==> src/rtl/serial_converter.sv <==
// serial_converter: re-serialises one parallel set of N_LANES coded blocks into a block stream, lane 0 first
module serial_converter #(
  parameter int LEN_CODED_BLOCK = 66,
  parameter int N_LANES = 20,
  localparam int CW = $clog2(N_LANES),
  localparam int SW = N_LANES * LEN_CODED_BLOCK
) (
  input  logic                       i_clock,
  input  logic                       i_reset,
  input  logic                       i_valid,
  input  logic [SW-1:0]              i_lanes,
  input  logic                       i_enable,
  output logic                       o_ready,
  output logic [LEN_CODED_BLOCK-1:0] o_block,
  output logic                       o_valid,
  output logic [CW-1:0]              o_lane_idx,
  output logic                       o_sof,
  output logic                       o_overflow
);
  localparam logic [CW-1:0] LAST = CW'(N_LANES - 1);
  logic [SW-1:0] act_q, act_d, pend_q, pend_d;
  logic act_full_q, act_full_d, pend_full_q, pend_full_d;
  logic [CW-1:0] cnt_q, cnt_d, idx_q, idx_d;
  logic [LEN_CODED_BLOCK-1:0] blk_q, blk_d;
  logic vld_q, vld_d, sof_q, sof_d, ovf_q, ovf_d;
  logic emit, last, load, to_act;
  // A new set goes straight to active whenever active is (or is about to be) free; pending is promoted first
  always_comb begin
    emit        = act_full_q && i_enable;
    last        = emit && cnt_q == LAST;
    load        = i_valid && !pend_full_q;
    to_act      = load && (!act_full_q || (last && !pend_full_q));
    act_d       = to_act ? i_lanes : (last && pend_full_q) ? pend_q : act_q;
    pend_d      = (load && !to_act) ? i_lanes : pend_q;
    act_full_d  = to_act || (act_full_q && !(last && !pend_full_q));
    pend_full_d = (load && !to_act) || (pend_full_q && !last);
    cnt_d       = !emit ? cnt_q : last ? '0 : cnt_q + 1'b1;
    blk_d       = emit ? act_q[int'(cnt_q) * LEN_CODED_BLOCK +: LEN_CODED_BLOCK] : blk_q;
    idx_d       = emit ? cnt_q : idx_q;
    sof_d       = emit ? (cnt_q == '0) : sof_q;
    vld_d       = emit;
    ovf_d       = ovf_q || (i_valid && pend_full_q);
  end
  always_ff @(posedge i_clock) begin
    if (!i_reset) begin
      act_full_q  <= 1'b0;
      pend_full_q <= 1'b0;
      cnt_q       <= '0;
      blk_q       <= '0;
      idx_q       <= '0;
      sof_q       <= 1'b0;
      vld_q       <= 1'b0;
      ovf_q       <= 1'b0;
    end else begin
      act_full_q  <= act_full_d;
      pend_full_q <= pend_full_d;
      cnt_q       <= cnt_d;
      blk_q       <= blk_d;
      idx_q       <= idx_d;
      sof_q       <= sof_d;
      vld_q       <= vld_d;
      ovf_q       <= ovf_d;
    end
  end
  // Buffer contents are only meaningful under their full flags, so they carry no reset
  always_ff @(posedge i_clock) begin
    act_q  <= act_d;
    pend_q <= pend_d;
  end
  assign o_ready    = !pend_full_q;
  assign o_block    = blk_q;
  assign o_valid    = vld_q;
  assign o_lane_idx = idx_q;
  assign o_sof      = sof_q;
  assign o_overflow = ovf_q;
endmodule

==> config.mk <==
export PLATFORM = asap7
export DESIGN_NAME = serial_converter
export DESIGN_NICKNAME = d
export VERILOG_FILES = /design/src/rtl/serial_converter.sv
export SDC_FILE = /design/constraint.sdc
export NUM_CORES = 2
export LEC_CHECK = 0
export BUFFER_PORTS_ARGS = -buffer_cell BUFx2_ASAP7_75t_R
export CAP_MARGIN = 40
export CELL_PAD_IN_SITES_DETAIL_PLACEMENT = 1
export CELL_PAD_IN_SITES_GLOBAL_PLACEMENT = 2
export CORE_AREA = 1 1 86.1 94.8
export CORNER = BC
export DETAILED_ROUTE_END_ITERATION = 16
export DIE_AREA = 0 0 87.1 95.8
export GPL_TIMING_DRIVEN = 0
export PLACE_DENSITY = 0.6
export SLEW_MARGIN = 10
export SYNTH_ARGS = -nofsm -noshare
export SYNTH_HDL_FRONTEND = slang
export SYNTH_SLANG_ARGS = --single-unit
export TNS_END_PERCENT = 1
==> constraint.sdc <==
# times in ps, capacitances in fF
create_clock -name i_clock -period 600 [get_ports i_clock]
set_input_delay 120 -clock i_clock [delete_from_list [all_inputs] [get_ports i_clock]]
set_output_delay 120 -clock i_clock [all_outputs]
set_load 1 [all_outputs]
==> qor.log <==
[floorplanning] num rows 347
[synth] synthesized netlist net count 15.2k
[timing] RSZ-0062 raised after global routing false
[worst_hold_path] kind of path behind the tightest hold check in -> reg
[synth] area fraction of the dominant cell type after synthesis 43.4%
[final_layout] fill count 43.2k
[critical_path] slowest stage delay, CP 70 ps
[timing] Fmax achieved 2280 MHz
[critical_path] cell family contributing the most delay on the critical path buffers and inverters
[power] P_int 16.7 mW
[clocking] root cell of the clock tree BUFx24_ASAP7_75t_R
[critical_path] launch point of the worst reg-to-reg path cnt_q[1]
[clocking] post-CTS clock slew at the launch and capture registers of the worst setup and hold paths 16 ps
[routing] number of iterations in the first detailed-routing pass 6
[synth] synthesized cell area 0.00183 mm²
[final_layout] post-layout net count 19.8k
[timing] number of max-slew violations in the final report 0
[critical_path] slowest library cell on the worst path AOI211x1_ASAP7_75t_R
[floorplanning] Std-Cell Core Area 0.00797 mm²
[power] power density relative to cell area 10200 mW/mm²
[critical_path] worst setup path category reg -> reg
[global_routing] maximum number of pins on one net before global-route repair 24
[synth] leading area contributor after synthesis DFFHQNx1_ASAP7_75t_R
[flow_run] Max-cap violations 0
[timing] number of failing hold endpoints at the final stage 0
[critical_path] worst r2r dst o_block[23]
[timing] setup_tns 0 ps
[critical_path] flop-to-flop setup slack 161 ps
[clocking] clock latency of the later-clocked register in the worst-skew pair 123 ps
[critical_path] type of element capturing the critical path flip-flop
[critical_path] startpoint type of the worst setup path flip-flop
[outcome] outcome finished, final reports clean
[timing] clock period minus worst slack 439 ps
[floorplanning] horizontal die dimension 87.1 µm
[floorplanning] Die Footprint 0.00834 mm²
[critical_path] Crit path arrival time 551 ps
[routing] starting DRC count in detailed routing 2762
[critical_path] Critical Path Start cnt_q[1]
[synth] post-synth cell types 28
[critical_path] worst-path cell chain BUFx4f > BUFx2 > BUFx2 > BUFx2 > BUFx2 > AOI211x1 > OR4x1 > OA21x2
[worst_hold_path] worst-case hold path end point pend_q[1177]
[timing] worst slew margin relative to its limit 49.7%
[clocking] number of resized instances in the post-cts repair step 0
[critical_path] worst path required time 712 ps
[timing] actual slew at the worst max-slew pin 161 ps
[routing] mean routed wirelength per cell 4.82 µm
[power] share of power burned in registers 44.1%
[final_layout] final core utilization 28.6%
[global_routing] first-pass GRT wire length 122000 µm
[critical_path] reg2reg path depth 8
[routing] vias post-DR 159k
[routing] DR DRC count 0
[power] Combinational Power Share 24.5%
[clocking] depth of the CTS H-tree 4
[global_routing] leftover overflow at the end of global routing 0
[clocking] TritonCTS clock tree built
[placement] routability congestion estimate from global placement 0.609
[synth] average instance area after synthesis 0.131 µm²
[synth] Cells after Synth 13.9k
[placement] post-DP HPWL 73600 µm
[clocking] clock buffer depth 4
[final_layout] area used by multi-input combinational logic 909 µm²
[placement] Port Buffers 1396
[routing] vias per inst 8.00
[clocking] Post-CTS Hold Fix Bufs 3029
[critical_path] Crit path buffers/inverters 5
[final_layout] non-filler instance count after layout 19.8k
[critical_path] number of gates on the worst path with buffers counted 8
[timing] worst hold slack 37.7 ps
[synth] ranking of synthesized cells by area DFFHQNx1_ASAP7_75t_R (43%), AO21x1_ASAP7_75t_R (12%), OA21x2_ASAP7_75t_R (8.1%)
[synth] flip-flop and latch count after synthesis 2721
[placement] post-placement cell count 16.5k
[timing] final clock skew 17.8 ps
[synth] yosys synthesis warning count 1
[power] switching portion of total power 28.3%
[timing] Final Cycle Share 73.2%
[floorplanning] height of the chip 95.8 µm
[routing] number of nets with antenna violations after routing 0
[clocking] post-CTS setup repair buffer count 0
[final_layout] fraction of layout cells with a size suffix above 1 48.6%
[critical_path] Max FO, Critical Path 10
[power] worst vdd ir 4.59 mV
[routing] routed wire length 95500 µm
[power] clock network fraction of design power 31.4%
[timing] final number of setup-violating endpoints 0
[floorplanning] count of boundary I/O pins 1399
[worst_hold_path] hold-critical path depth 3
[clocking] number of buffers inserted during clock tree synthesis 165
[critical_path] dominant cell type by count on the critical path BUFx2_ASAP7_75t_R
[global_routing] vias in the first global route 140k
[power] leakage power 1370 nW
[final_layout] relative area change from synthesis to final layout 24.8%
[floorplanning] initial core utilization 22.9%
[final_layout] storage element area 793 µm²
[clocking] number of clock sinks 2721
[global_routing] GRT Resource Usage Total 13.1%
[synth] register area share after synthesis 43.4%
[final_layout] count of inserted antenna diode cells 0
[power] power spent charging and discharging nets 6.60 mW
[worst_hold_path] worst hold start i_lanes[1177]
[power by group through the flow]
stage / registers (mW) / logic [mW] / clock network, mW
after floorplan: 10.3 / 4.05 / 0
after global placement: 10.5 / 5.01 / 0
after detailed placement: 10.5 / 5.04 / 0
after CTS: 10.3 / 5.72 / 7.36
after global routing: 10.4 / 5.97 / 7.56
final: 10.3 / 5.73 / 7.33
[worst max-delay path by stage]
stage | slack [ps] | to
3_5_place_dp | 118 | act_q[512]
3_3_place_gp | 120 | act_q[512]
6_report | 161 | o_block[23]
4_1_cts | 174 | o_block[33]
2_1_floorplan | 269 | pend_q[963]
5_1_grt | 159 | o_block[23]
[flip-flops by register name, summed over array words and instances (netlist names)]
| register | count |
|---|---|
| act_q | 1320 |
| pend_q | 1320 |
| o_block | 66 |
| cnt_q | 5 |
| o_lane_idx | 5 |
| act_full_q | 1 |
| o_overflow | 1 |
| o_sof | 1 |
| o_valid | 1 |
| pend_full_q | 1 |
[metal layers]
metal | GRT usage [%] | up-vias | share of wire [%] | wire [µm]
M1 | - | 56400 | - | -
M2 | 29.5 | 92400 | 39 | 37500
M3 | 26.3 | 8569 | 47 | 44600
M4 | 5.06 | 1398 | 10 | 9680
M5 | 3.10 | 12 | 3.9 | 3690
M6 | 0 | 2 | 0.0063 | 6
M7 | 0 | - | 0 | 0
[tightest hold or removal path: stages]
cell and delay [ps]:
BUFx2_ASAP7_75t_R 13, BUFx2_ASAP7_75t_R 15, AO21x1_ASAP7_75t_R 14
[metrics by stage]
| stage | setup slack (ps) | cell area [µm²] | power (mW) |
|---|---|---|---|
| final | 161 | 2280 | 23.3 |
| after floorplan | 269 | 1830 | 14.4 |
| after CTS | 174 | 2280 | 23.4 |
| after detailed placement | 118 | 1960 | 15.5 |
| after global routing | 159 | 2280 | 23.9 |
| after global placement | 120 | 1960 | 15.5 |
[cell families after synthesis]
logic type	Yosys count	share of synthesized area (%)
AOI/OAI and AO/OA	5837	32.8
xor gates and xnor gates	1	0.00878
buffers and inverters	1813	6.84
DFF	2721	43.4
and+or+nand+nor	3527	16.9
[placed cells by master (no fill, tap or decap), drive strengths merged, types with 52 or more instances in the layout]
cell | Yosys | layout
NOR2 | 1586 | 1586
OR2 | 52 | 52
DFFHQN | 2721 | 2721
OR4 | 66 | 66
NAND2 | 604 | 604
OA211 | 359 | 359
AND2 | 1202 | 1202
AOI21 | 1143 | 1143
AO221 | 263 | 263
INV | 569 | 599
BUF | 1244 | 5923
AO32 | 124 | 124
OA21 | 1453 | 1453
AO21 | 2444 | 2444
[area by class of cell]
cell class | count | area share, %
flip-flops and latches | 2721 | 34.8
well taps | 1217 | 1.56
clock inverters | 40 | 0.293
multi-input cells | 9365 | 39.9
repair buffers | 4425 | 14.1
plain buffers | 1244 | 4.39
clock buffers | 254 | 3.88
inverters | 569 | 1.09
[synthesized netlist by cell type]
library cell,instances
NAND2x1_ASAP7_75t_R,604
AND4x1_ASAP7_75t_R,1
AND5x1_ASAP7_75t_R,1
AND2x2_ASAP7_75t_R,1202
BUFx4f_ASAP7_75t_R,93
AO221x1_ASAP7_75t_R,263
AO21x2_ASAP7_75t_R,22
AND3x1_ASAP7_75t_R,8
INVx1_ASAP7_75t_R,569
AOI21x1_ASAP7_75t_R,1143
OA21x2_ASAP7_75t_R,1453
DFFHQNx1_ASAP7_75t_R,2721
OA211x2_ASAP7_75t_R,359
BUFx12f_ASAP7_75t_R,9
AO32x1_ASAP7_75t_R,124
AOI211x1_ASAP7_75t_R,50
OR5x1_ASAP7_75t_R,1
BUFx3_ASAP7_75t_R,160
BUFx2_ASAP7_75t_R,964
BUFx4_ASAP7_75t_R,2
OR2x2_ASAP7_75t_R,52
NOR2x1_ASAP7_75t_R,1586
OR3x1_ASAP7_75t_R,6
XOR2x2_ASAP7_75t_R,1
OAI21x1_ASAP7_75t_R,1
BUFx6f_ASAP7_75t_R,16
OR4x1_ASAP7_75t_R,66
AO21x1_ASAP7_75t_R,2422
Power figures use the tool's default switching activity.
